$ cat src/rtl/rx_sampler_if.sv
`default_nettype none
// ============================================================================
// Module      : rx_sampler_if
// Description : Bundle between a serial line source / configuration owner and
//               the rx_sampler receive front end.
//               Optional feature macro: RX_PARITY_EN adds parity_odd and
//               parity_err.
// Revision    : 1.0 - initial release
// ----------------------------------------------------------------------------
// Signals:
//   enable      receiver enable (low forces IDLE)
//   divisor     tick period minus one, in clk cycles
//   rxd         asynchronous serial line, idle high
//   rx_bit      most recently sampled data bit
//   bit_valid   one-clk strobe, rx_bit holds a new data bit
//   start       one-clk strobe, start bit confirmed
//   stop        one-clk strobe, valid stop bit sampled
//   frame_err   one-clk strobe, stop bit sampled low
//   rx_data     assembled byte, LSB received first
//   data_valid  one-clk strobe coincident with stop
//   busy        receiver not in IDLE
//   parity_odd  (RX_PARITY_EN) odd parity select
//   parity_err  (RX_PARITY_EN) one-clk strobe, parity mismatch
// Modports: master = line source / configuration, slave = rx_sampler.
// ============================================================================
interface rx_sampler_if #(
  parameter int DIV_WIDTH = 16,
  parameter int DATA_BITS = 8
);
  logic                 enable;
  logic [DIV_WIDTH-1:0] divisor;
  logic                 rxd;
  logic                 rx_bit;
  logic                 bit_valid;
  logic                 start;
  logic                 stop;
  logic                 frame_err;
  logic [DATA_BITS-1:0] rx_data;
  logic                 data_valid;
  logic                 busy;
`ifdef RX_PARITY_EN
  logic                 parity_odd;
  logic                 parity_err;

  modport master (
    output enable, divisor, rxd, parity_odd,
    input  rx_bit, bit_valid, start, stop, frame_err, rx_data, data_valid,
           busy, parity_err
  );
  modport slave (
    input  enable, divisor, rxd, parity_odd,
    output rx_bit, bit_valid, start, stop, frame_err, rx_data, data_valid,
           busy, parity_err
  );
`else
  modport master (
    output enable, divisor, rxd,
    input  rx_bit, bit_valid, start, stop, frame_err, rx_data, data_valid,
           busy
  );
  modport slave (
    input  enable, divisor, rxd,
    output rx_bit, bit_valid, start, stop, frame_err, rx_data, data_valid,
           busy
  );
`endif
endinterface
`default_nettype wire

$ cat src/rtl/rx_sampler.sv
`default_nettype none
// ============================================================================
// Module      : rx_sampler
// Description : Serial receive front end. Synchronises rxd, oversamples it
//               with a programmable tick divisor, qualifies the start bit,
//               samples data bits at mid-bit and emits per-bit and framing
//               strobes plus an assembled byte.
//               Optional feature macro: RX_PARITY_EN (adds a PARITY state,
//               parity_odd input and parity_err strobe on the interface).
// Revision    : 1.0 - initial release
// ----------------------------------------------------------------------------
// Ports:
//   clk    system clock
//   rst_n  asynchronous active-low reset
//   bus    rx_sampler_if.slave (enable, divisor, rxd in; strobes, rx_bit,
//          rx_data, busy out)
// ============================================================================
module rx_sampler #(
  parameter int OVERSAMPLE = 16,
  parameter int DIV_WIDTH  = 16,
  parameter int DATA_BITS  = 8
) (
  input wire          clk,
  input wire          rst_n,
  rx_sampler_if.slave bus
);

  localparam int c_os_w = $clog2(OVERSAMPLE);
  localparam int c_bc_w = $clog2(DATA_BITS + 1);

  localparam logic [c_os_w-1:0] c_os_half = c_os_w'(OVERSAMPLE / 2 - 1);
  localparam logic [c_os_w-1:0] c_os_last = c_os_w'(OVERSAMPLE - 1);
  localparam logic [c_bc_w-1:0] c_bit_last = c_bc_w'(DATA_BITS - 1);

  localparam logic [2:0] c_idle       = 3'd0;
  localparam logic [2:0] c_start_chk  = 3'd1;
  localparam logic [2:0] c_data       = 3'd2;
  localparam logic [2:0] c_stop       = 3'd3;
  localparam logic [2:0] c_break_wait = 3'd4;
`ifdef RX_PARITY_EN
  localparam logic [2:0] c_parity     = 3'd5;
`endif

  logic                 r_sync1, r_sync2, r_hist;
  logic [2:0]           r_state, w_next_state;
  logic [DIV_WIDTH-1:0] r_tick_cnt;
  logic [c_os_w-1:0]    r_os_cnt;
  logic [c_bc_w-1:0]    r_bit_cnt;
  logic                 w_fall, w_tick, w_mid_start, w_bit_end;

  logic                 r_rx_bit, r_bit_valid, r_start, r_stop;
  logic                 r_frame_err, r_data_valid;
  logic [DATA_BITS-1:0] r_rx_data;
  logic                 w_bit_valid_nxt, w_start_nxt, w_stop_nxt;
  logic                 w_frame_err_nxt, w_data_valid_nxt;

`ifdef RX_PARITY_EN
  logic                 r_parity_err, w_parity_err_nxt, r_par_bad, w_par_exp;
`endif

  // Two-flop synchroniser plus a history flop for edge detection; all three
  // reset high so the idle line does not look like a falling edge.
  always_ff @(posedge clk or negedge rst_n) begin
    if (!rst_n) begin
      r_sync1 <= 1'b1;
      r_sync2 <= 1'b1;
      r_hist  <= 1'b1;
    end else begin
      r_sync1 <= bus.rxd;
      r_sync2 <= r_sync1;
      r_hist  <= r_sync2;
    end
  end

  assign w_fall      = r_hist & ~r_sync2;
  assign w_tick      = (r_state != c_idle) && (r_tick_cnt == '0);
  assign w_mid_start = w_tick && (r_os_cnt == c_os_half);
  // The oversample counter wraps naturally, so every OVERSAMPLE-th tick
  // after the start-bit midpoint lands on the middle of the next bit.
  assign w_bit_end   = w_tick && (r_os_cnt == c_os_last);

  // ---------------------------------------------------------------- FSM
  always_ff @(posedge clk or negedge rst_n) begin
    if (!rst_n) r_state <= c_idle;
    else        r_state <= w_next_state;
  end

  always_comb begin
    w_next_state = r_state;
    case (r_state)
      c_idle:       if (w_fall) w_next_state = c_start_chk;
      c_start_chk:  if (w_mid_start) w_next_state = r_sync2 ? c_idle : c_data;
      c_data: begin
        if (w_bit_end && (r_bit_cnt == c_bit_last)) begin
`ifdef RX_PARITY_EN
          w_next_state = c_parity;
`else
          w_next_state = c_stop;
`endif
        end
      end
`ifdef RX_PARITY_EN
      c_parity:     if (w_bit_end) w_next_state = c_stop;
`endif
      c_stop:       if (w_bit_end) w_next_state = r_sync2 ? c_idle : c_break_wait;
      c_break_wait: if (r_sync2) w_next_state = c_idle;
      default:      w_next_state = c_idle;
    endcase
    if (!bus.enable) w_next_state = c_idle;
  end

`ifdef RX_PARITY_EN
  // By the parity slot rx_data holds exactly this frame's data bits.
  assign w_par_exp = (^r_rx_data) ^ bus.parity_odd;
`endif

  always_comb begin
    w_start_nxt      = 1'b0;
    w_bit_valid_nxt  = 1'b0;
    w_stop_nxt       = 1'b0;
    w_frame_err_nxt  = 1'b0;
    w_data_valid_nxt = 1'b0;
`ifdef RX_PARITY_EN
    w_parity_err_nxt = 1'b0;
`endif
    if (bus.enable) begin
      case (r_state)
        c_start_chk: if (w_mid_start && !r_sync2) w_start_nxt = 1'b1;
        c_data:      if (w_bit_end) w_bit_valid_nxt = 1'b1;
`ifdef RX_PARITY_EN
        c_parity:    if (w_bit_end && (r_sync2 != w_par_exp)) w_parity_err_nxt = 1'b1;
`endif
        c_stop: begin
          if (w_bit_end) begin
            if (r_sync2) begin
              w_stop_nxt       = 1'b1;
`ifdef RX_PARITY_EN
              w_data_valid_nxt = ~r_par_bad;
`else
              w_data_valid_nxt = 1'b1;
`endif
            end else begin
              w_frame_err_nxt  = 1'b1;
            end
          end
        end
        default: ;
      endcase
    end
  end

  // ------------------------------------------------------------ counters
  // Reloading on IDLE->START_CHK aligns the sampling phase to the edge; a
  // new divisor is only picked up at a reload.
  always_ff @(posedge clk or negedge rst_n) begin
    if (!rst_n) begin
      r_tick_cnt <= '0;
    end else if (!bus.enable) begin
      r_tick_cnt <= '0;
    end else if (r_state == c_idle) begin
      r_tick_cnt <= w_fall ? bus.divisor : '0;
    end else if (r_tick_cnt == '0) begin
      r_tick_cnt <= bus.divisor;
    end else begin
      r_tick_cnt <= r_tick_cnt - 1'b1;
    end
  end

  always_ff @(posedge clk or negedge rst_n) begin
    if (!rst_n) begin
      r_os_cnt <= '0;
    end else if (!bus.enable || (r_state == c_idle) || (r_state == c_break_wait)) begin
      r_os_cnt <= '0;
    end else if ((r_state == c_start_chk) && w_mid_start) begin
      r_os_cnt <= '0;
    end else if (w_tick) begin
      r_os_cnt <= r_os_cnt + 1'b1;
    end
  end

  always_ff @(posedge clk or negedge rst_n) begin
    if (!rst_n) begin
      r_bit_cnt <= '0;
    end else if (!bus.enable || (r_state == c_idle)) begin
      r_bit_cnt <= '0;
    end else if ((r_state == c_data) && w_bit_end) begin
      r_bit_cnt <= r_bit_cnt + 1'b1;
    end
  end

  // ------------------------------------------------------------ outputs
  always_ff @(posedge clk or negedge rst_n) begin
    if (!rst_n) begin
      r_rx_bit     <= 1'b0;
      r_bit_valid  <= 1'b0;
      r_start      <= 1'b0;
      r_stop       <= 1'b0;
      r_frame_err  <= 1'b0;
      r_data_valid <= 1'b0;
      r_rx_data    <= '0;
    end else begin
      r_bit_valid  <= w_bit_valid_nxt;
      r_start      <= w_start_nxt;
      r_stop       <= w_stop_nxt;
      r_frame_err  <= w_frame_err_nxt;
      r_data_valid <= w_data_valid_nxt;
      if (w_bit_valid_nxt) begin
        r_rx_bit  <= r_sync2;
        // LSB arrives first, so shift in from the MSB side.
        r_rx_data <= {r_sync2, r_rx_data[DATA_BITS-1:1]};
      end
    end
  end

`ifdef RX_PARITY_EN
  always_ff @(posedge clk or negedge rst_n) begin
    if (!rst_n) begin
      r_parity_err <= 1'b0;
      r_par_bad    <= 1'b0;
    end else begin
      r_parity_err <= w_parity_err_nxt;
      if (!bus.enable || (r_state == c_idle)) r_par_bad <= 1'b0;
      else if (w_parity_err_nxt)              r_par_bad <= 1'b1;
    end
  end

  assign bus.parity_err = r_parity_err;
`endif

  assign bus.rx_bit     = r_rx_bit;
  assign bus.bit_valid  = r_bit_valid;
  assign bus.start      = r_start;
  assign bus.stop       = r_stop;
  assign bus.frame_err  = r_frame_err;
  assign bus.rx_data    = r_rx_data;
  assign bus.data_valid = r_data_valid;
  assign bus.busy       = (r_state != c_idle);

endmodule
`default_nettype wire

$ cat src/flat_wrapper.sv
// flat-port wrapper written by rule: the top's interface ports become plain ports
module rx_sampler_flat 
#(
  parameter int OVERSAMPLE = 16,
  parameter int DIV_WIDTH  = 16,
  parameter int DATA_BITS  = 8
)
  (clk, rst_n, bus_enable, bus_divisor, bus_rxd, bus_rx_bit, bus_bit_valid, bus_start, bus_stop, bus_frame_err, bus_rx_data, bus_data_valid, bus_busy);
  rx_sampler_if #(.DIV_WIDTH(DIV_WIDTH), .DATA_BITS(DATA_BITS)) bus_i ();
  input wire clk;
  input wire rst_n;
  input wire logic [$bits(bus_i.enable)-1:0] bus_enable;
  input wire logic [$bits(bus_i.divisor)-1:0] bus_divisor;
  input wire logic [$bits(bus_i.rxd)-1:0] bus_rxd;
  output wire logic [$bits(bus_i.rx_bit)-1:0] bus_rx_bit;
  output wire logic [$bits(bus_i.bit_valid)-1:0] bus_bit_valid;
  output wire logic [$bits(bus_i.start)-1:0] bus_start;
  output wire logic [$bits(bus_i.stop)-1:0] bus_stop;
  output wire logic [$bits(bus_i.frame_err)-1:0] bus_frame_err;
  output wire logic [$bits(bus_i.rx_data)-1:0] bus_rx_data;
  output wire logic [$bits(bus_i.data_valid)-1:0] bus_data_valid;
  output wire logic [$bits(bus_i.busy)-1:0] bus_busy;
  assign bus_i.enable = bus_enable;
  assign bus_i.divisor = bus_divisor;
  assign bus_i.rxd = bus_rxd;
  assign bus_rx_bit = bus_i.rx_bit;
  assign bus_bit_valid = bus_i.bit_valid;
  assign bus_start = bus_i.start;
  assign bus_stop = bus_i.stop;
  assign bus_frame_err = bus_i.frame_err;
  assign bus_rx_data = bus_i.rx_data;
  assign bus_data_valid = bus_i.data_valid;
  assign bus_busy = bus_i.busy;
  rx_sampler #(.OVERSAMPLE(OVERSAMPLE), .DIV_WIDTH(DIV_WIDTH), .DATA_BITS(DATA_BITS)) u_core (.clk(clk), .rst_n(rst_n), .bus(bus_i));
endmodule
$ cat config.mk
export PLATFORM = ihp-sg13g2
export DESIGN_NAME = rx_sampler_flat
export DESIGN_NICKNAME = d
export VERILOG_FILES = /design/src/rtl/rx_sampler_if.sv /design/src/rtl/rx_sampler.sv /design/src/flat_wrapper.sv
export SDC_FILE = /design/constraint.sdc
export NUM_CORES = 1
export LEC_CHECK = 0
export ABC_AREA = 1
export BUFFER_PORTS_ARGS = -buffer_cell sg13g2_buf_2
export CAP_MARGIN = 20
export CELL_PAD_IN_SITES_DETAIL_PLACEMENT = 0
export CELL_PAD_IN_SITES_GLOBAL_PLACEMENT = 1
export CORE_MARGIN = 35
export CORE_UTILIZATION = 35
export CTS_CLUSTER_DIAMETER = 120
export DETAILED_ROUTE_END_ITERATION = 16
export PLACE_DENSITY_LB_ADDON = 0.1
export SKIP_LAST_GASP = 1
export SLEW_MARGIN = 20
export SYNTH_ARGS = -nofsm -noshare
export SYNTH_HDL_FRONTEND = slang
export SYNTH_SLANG_ARGS = --single-unit
$ cat constraint.sdc
create_clock -name clk -period 2.24 [get_ports clk]
set_input_delay 0.224 -clock clk [delete_from_list [all_inputs] [get_ports clk]]
set_output_delay 0.224 -clock clk [all_outputs]
set_load 0.02 [all_outputs]
==> impl_metrics.csv, run 1 <==
group,metric,value,unit
sta,drv_fanout,0,
sta,fmax,508,MHz
yosys,synth_area_leaders,"dfrbpq_1 (53%), o21ai_1 (8.0%), inv_1 (6.9%), nand2_1 (6.5%), nor2_1 (5.1%)",
yosys,synth_ff_type,"dfrbpq_1",
floorplanning,ios,35,
pwr,switching_power,0.746,mW
sta,worst_pin_slew,0.360,ns
setup_path,rrSetupSlack,0.27,ns
clocking,cts-root-buf,"buf_4",
floorplanning,die_w,175,um
setup_path,critPathRequiredTime,2.35,ns
setup_path,end_kind,"flop",
routing,vias,1791,
sta,relSlewSlack,85.6,%
floorplanning,coreArea,0.0107,mm2
setup_path,cp_max_fo,4,
min_path,hold_start,"bus_rxd",
pwr,seqPwrFrac,52.8,%
yosys,synth_cell_type_count,24,
global_routing,grt_pass1_wl,12.1,mm
pwr,p_int,1.64,mW
run,maxCapViolations,0,
routing,drt_first_pass_iters,4,
yosys,synth_area,0.00388,mm2
run_status,outcome,"complete, no violations",
cells_and_area,diodes,0,
global_routing,grt.total_usage,3.50,%
sta,setup_viol,0,
yosys,synth_seq_cells,42,
setup_path,crit_path_start,"u_core.r_tick_cnt[0]",
sta,clock_skew,0.00522,ns
setup_path,timing.rr.start,"u_core.r_tick_cnt[0]",
sta,fin_ws,0.272,ns
clocking,cts_made_buffers,9,
global_routing,grt-ovfl-total,0,
sta,drv_slew,0,
yosys,synth_area_per_cell,14.6,um2
floorplanning,dieArea,0.0307,mm2
clocking,cts.sinks,42,
sta,rsz0062_at_grt,"false",
place,hpwl,6.00,mm
pwr,power_frac_comb,33.3,%
setup_path,r2r_cells,16,
pwr,power.density,536,mW/mm2
clocking,holdBufCountCts,0,
clocking,h-tree-depth,3,
cells_and_area,fill_cells,702,
sta,hold_violations,0,
clocking,insertion_delay,0.23,ns
yosys,syn_nets,285,
clocking,path_clk_slew,0.05,ns
yosys,synth_top_area_share,53.0,%
cells_and_area,fin_nets,343,
place,place.gp.congestion,0.476,
pwr,clkPwrFrac,13.9,%
cells_and_area,synthToLayoutAreaGrowth,14.5,%
setup_path,worstSetupPathType,"reg -> reg",
global_routing,grt_pass1_vias,1919,
yosys,netlist_top_cells_count,"inv_1 (49), dfrbpq_1 (42), nand2_1 (35)",
sta,final.setup.tns,0,ns
yosys,postSynthCellCount,265,
setup_path,startpoint_type,"flop",
place,dpl_worst_slack,0.228,ns
sta,layout_min_cycle_time,1.97,ns
pwr,p_leak,405,nW
floorplanning,num_tap_cells,0,
clocking,clk_path_buf_depth,2,
setup_path,rr_endpoint,"u_core.r_os_cnt[2]",
sta,min_period_over_period,87.9,%
routing,initialDrtViolationCount,43,
pwr,p_sw_share,31.3,%
routing,drt_wl_total,7.53,mm
yosys,seq_area_frac_synth,53.0,%
routing,ant_nets,0,
floorplanning,fp.dieH,175,um
place,io_buffer_count,34,
routing,avgViaCountPerCell,5.48,
routing,route.detailed.drc,0,
floorplanning,rows,27,
floorplanning,start_util,36.2,%
pwr,ir_worst_vdd,0.00405,V
setup_path,crit_path_end,"u_core.r_os_cnt[2]",
min_path,hold_path.class,"in -> reg",
routing,wl_per_cell,23.0,um
yosys,ys_warn_count,1,
yosys,synth_largest_area_cell,"dfrbpq_1",
global_routing,antenna_found_initial,0,
cells_and_area,drive_above_1_share,15.9,%
global_routing,grt_max_degree,9,
yosys,yosysMostFrequentCell,"inv_1",
setup_path,critPathArrivalTime,2.08,ns
clocking,cts_tree,"built",
[power groups by stage]
stage | Sequential, mW | Combinational (mW) | Clock [mW]
finish | 1.26 | 0.793 | 0.332
global route | 1.27 | 0.909 | 0.380
CTS | 1.26 | 0.776 | 0.350
detailed placement | 1.27 | 0.772 | 0
global placement | 1.27 | 0.780 | 0
floorplan | 1.26 | 0.538 | 0
[registers in the layout (all words and copies together), names as in the netlist]
name,cells
u_core.bus.rx_bit,1
u_core.r_hist,1
u_core.bus.frame_err,1
u_core.bus.bit_valid,1
u_core.r_state,3
u_core.r_os_cnt,4
u_core.r_sync1,1
u_core.r_tick_cnt,16
u_core.r_sync2,1
u_core.bus.rx_data,7
u_core.r_bit_cnt,4
u_core.bus.data_valid,1
u_core.bus.start,1
[through the flow]
step / utilization, % / cells / hold WS [ns] / power [mW] / cell area, um2
detailed placement: 39.8 / 311 / 0.187 / 2.04 / 4270
floorplan: - / 265 / 0.184 / 1.80 / 3880
finish: 41.4 / 327 / 0.0926 / 2.38 / 4440
global placement: 39.8 / 311 / 0.185 / 2.06 / 4270
CTS: 41.3 / 326 / 0.0776 / 2.39 / 4430
global route: 41.4 / 327 / 0.0605 / 2.56 / 4440
[area by class of cell]
class / instances / area, um2 / area share (%)
clock buffer: 9 / 131 / 2.94
timing repair buffer: 52 / 446 / 10.0
sequential: 42 / 2060 / 46.3
clock inverter: 6 / 32.7 / 0.735
multi-input combinational: 169 / 1510 / 34.0
inverter: 49 / 267 / 6.00
[worst max-delay path: stages (launching register included)]
cell and delay, ns:
dfrbpq_1 0.20, nor2_2 0.10, nand4_1 0.17, nor3_2 0.11, nand4_1 0.16, nor3_2 0.17, nand3_1 0.12, buf_4 0.10
nor2_2 0.06, nand2_2 0.06, nor2_2 0.10, buf_1 0.13, inv_1 0.06, nor2b_1 0.11, and2_1 0.12, nor2_1 0.04
nor2_1 0.04
[cell families (layout without fill, tap and decap cells)]
logic type	Yosys count	after routing	synth area share, %
buffers and inverters	54	116	8.05
AO/OA/AOI/OAI	56	56	13.2
XOR/XNOR	5	5	1.87
multiplexers	1	1	0.468
flip-flops	42	42	53.0
AND/OR/NAND/NOR	107	107	23.3
[how the worst min path moves through the flow]
stage / endpoint / cells after the start
after floorplan: u_core.r_sync2 / 0
after global placement: u_core.r_sync2 / 0
after detailed placement: u_core.r_sync2 / 0
after CTS: u_core.r_sync1 / 2
after global routing: u_core.r_sync1 / 2
final: u_core.r_sync1 / 2
[timing repair]
action	CTS	global route
resized for setup	0	0
endpoints found under the setup margin	0	10
setup buffers	0	1
[per-layer routing]
metal | up-vias | global-route usage (%) | routed length [um]
Metal1 | 1003 | - | -
Metal2 | 778 | 8.62 | 4090
Metal3 | 10 | 5.66 | 3410
Metal4 | 0 | 0 | 28
Metal5 | - | 0 | 0
[layout by cell type, fill, tap and decap left out, types with 2 or more instances in the layout]
cell type,synthesis,layout
a21oi_1,19,19
a22oi_1,3,3
and2_1,2,2
buf_1,3,17
buf_2,1,34
buf_4,1,10
dfrbpq_1,42,42
inv_1,49,55
nand2_1,35,35
nand3_1,18,18
nand4_1,3,3
nor2_1,27,27
nor2_2,3,3
nor2b_1,5,5
nor3_1,6,6
nor3_2,4,4
o21ai_1,34,34
xnor2_1,4,4
No activity file was read; power rests on OpenSTA's default activity.
==> inputs of run 2 (changes only) <==
--- a/config.mk
+++ b/config.mk
@@ -10,11 +10,12 @@
 export CAP_MARGIN = 20
 export CELL_PAD_IN_SITES_DETAIL_PLACEMENT = 0
 export CELL_PAD_IN_SITES_GLOBAL_PLACEMENT = 1
-export CORE_MARGIN = 35
+export CORE_MARGIN = 24
 export CORE_UTILIZATION = 35
 export CTS_CLUSTER_DIAMETER = 120
 export DETAILED_ROUTE_END_ITERATION = 16
 export PLACE_DENSITY_LB_ADDON = 0.1
+export SETUP_SLACK_MARGIN = 0.4
 export SKIP_LAST_GASP = 1
 export SLEW_MARGIN = 20
 export SYNTH_ARGS = -nofsm -noshare
==> run 2 against run 1 <==
  * Flip-flop and latch count is the same
  * Worst hold slack gained 0.0049 ns
  * Register-to-register slack gained 0.17 ns
  * Power grew 13%
==> impl_metrics.csv, run 2 (synthesis results as in run 1) <==
group,metric,value,unit
run_status,outcome,"complete, no violations",
min_path,holdPathEnd,"u_core.r_sync1",
min_path,hold_start,"bus_rxd",
clocking,clk_path_buf_depth,2,
setup_path,path_delay_family,"simple AND/OR/NAND/NOR gates",
global_routing,grt_pass1_wl,11.9,mm
floorplanning,die_w,153,um
place,place.gp.congestion,0.473,
min_path,hold_path.class,"in -> reg",
floorplanning,start_util,36.2,%
cells_and_area,fill_cells,679,
floorplanning,fp.dieH,153,um
routing,wl_per_cell,21.6,um
clocking,path_clk_slew,0.05,ns
setup_path,timing.rr.start,"u_core.r_tick_cnt[0]",
cells_and_area,final_area,0.00486,mm2
pwr,power.density,553,mW/mm2
sta,worst_pin_slew,0.244,ns
setup_path,crit_chain,"nor2_2, nand4_1, nor3_2, nand4_1, nor3_2, nand3_1, buf_4, nor3_2, buf_1, nand3_1, nand2_2, nand3_1, nand2_1, nand2_1",
setup_path,path_buf_inv,2,
setup_path,r2r_cells,14,
cells_and_area,drive_above_1_share,24.3,%
setup_path,slowest_delay,0.20,ns
sta,clock_skew,0.00691,ns
cells_and_area,largest_reg_flops,16,
sta,layout_min_cycle_time,1.79,ns
floorplanning,ios,35,
clocking,cts_tree,"built",
setup_path,rr_endpoint,"u_core.r_state[0]",
setup_path,worstSetupPathType,"reg -> reg",
setup_path,rrSetupSlack,0.45,ns
clocking,h-tree-depth,3,
cells_and_area,diodes,0,
place,io_buffer_count,34,
setup_path,end_kind,"flop",
global_routing,antenna_found_initial,0,
sta,fin_ws,0.446,ns
setup_path,cpMaxStageDelayCell,"dfrbpq_2",
routing,ant_nets,0,
routing,vias,1929,
pwr,ir_worst_vdd,0.0151,V
routing,initialDrtViolationCount,74,
routing,wl_metal2,4.56,mm
routing,dr_wl_metal3,3.01,mm
sta,setup_viol,0,
clocking,insertion_delay,0.23,ns
cells_and_area,synthToLayoutAreaGrowth,25.4,%
routing,drt_wl_total,7.74,mm
clocking,cts.sinks,42,
global_routing,grt-ovfl-total,0,
routing,route.detailed.drc,0,
floorplanning,coreArea,0.0107,mm2
routing,drt_first_pass_iters,4,
global_routing,grt.total_usage,4.53,%
clocking,cts_made_buffers,9,
clocking,cts-root-buf,"buf_4",
place,post-place-cells,308,
routing,avgViaCountPerCell,5.39,
routing,wl_metal4,170,um
sta,fmax,558,MHz
sta,fin_hold_ws,0.0975,ns
floorplanning,dieArea,0.0235,mm2
floorplanning,rows,27,
sta,rsz0062_at_grt,"true",
setup_path,critPathArrivalTime,1.91,ns
sta,hold_violations,0,
global_routing,grt_pass1_vias,1911,
place,dpl_worst_slack,0.141,ns
global_routing,grt_max_degree,9,
cells_and_area,fin_nets,374,
place,placed_area,0.00427,mm2
sta,relSlewSlack,90.3,%
pwr,p_leak,385,nW
run,maxCapViolations,0,
sta,final.setup.tns,0,ns
cells_and_area,final_cell_mix,"inv_1 (54), buf_2 (40), dfrbpq_1 (40)",
sta,drv_fanout,0,
min_path,hold-path-cell-count,2,
setup_path,critPathRequiredTime,2.35,ns
cells_and_area,final_common_cell,"inv_1",
setup_path,startpoint_type,"flop",
sta,min_period_over_period,80.1,%
cells_and_area,top_register,"u_core.r_tick_cnt",
cells_and_area,fin_cells,358,
setup_path,cp_max_fo,4,
floorplanning,num_tap_cells,0,
sta,drv_slew,0,
place,hpwl,5.65,mm
-- run 2: cell count changes in the layout (fill, tap and decap cells not counted), moves of 5 or more --
cell / delta
a21oi_1: -5
a21oi_2: +5
buf_1: +20
buf_2: +6
nand2_1: -7
nand2_2: +7
nor2_1: -5
nor2_2: +5
-- run 2: routing by layer --
metal	track usage, %	vias up	part of all wire, %
Metal4	0	2	2.2
Metal5	0	-	0.052
Metal1	-	1071	-
Metal2	12.4	825	59
Metal3	6.42	31	39
-- run 2: timing repair --
| action | CTS | global route |
|---|---|---|
| setup buffers | 24 | 11 |
| pin swaps | 7 | 13 |
| endpoints found under the setup margin | 27 | 36 |
| gates resized for setup | 7 | 29 |
| hold buffers | 0 | 0 |
-- run 2: worst max path at each step --
| stage | from | to | slack (ns) | cells after the start |
|---|---|---|---|---|
| global placement | u_core.r_tick_cnt[0] | u_core.r_bit_cnt[2] | 0.19 | 11 |
| CTS | u_core.r_tick_cnt[1] | u_core.bus.rx_data[0] | 0.38 | 13 |
| floorplan | u_core.r_tick_cnt[0] | u_core.r_bit_cnt[1] | 0.34 | 11 |
| global route | u_core.r_tick_cnt[0] | u_core.r_tick_cnt[13] | 0.27 | 19 |
| detailed placement | u_core.r_tick_cnt[0] | u_core.bus.rx_data[0] | 0.14 | 12 |
| finish | u_core.r_tick_cnt[0] | u_core.r_state[0] | 0.45 | 14 |
-- run 2: report_power, final --
| group | internal, mW | switching [mW] | total (mW) |
|---|---|---|---|
| registers | 1.20 | 0.0585 | 1.26 |
| clock network | 0.156 | 0.183 | 0.339 |
| logic | 0.474 | 0.614 | 1.09 |
| total | 1.83 | 0.855 | 2.69 |
-- run 2: layout make-up --
class	instances	area [um2]	area share, %
Sequential cell	42	2060	42.4
Multi-Input combinational cell	169	1600	32.9
Timing Repair Buffer	83	767	15.8
Inverter	49	272	5.59
Clock buffer	9	131	2.69
Clock inverter	6	32.7	0.671
-- run 2: per-stage QoR --
stage | total power [mW] | utilization [%]
after floorplan | 1.80 | -
after global placement | 2.05 | 39.8
after detailed placement | 2.03 | 39.8
after CTS | 2.56 | 43.3
after global routing | 2.87 | 45.3
final | 2.69 | 45.3
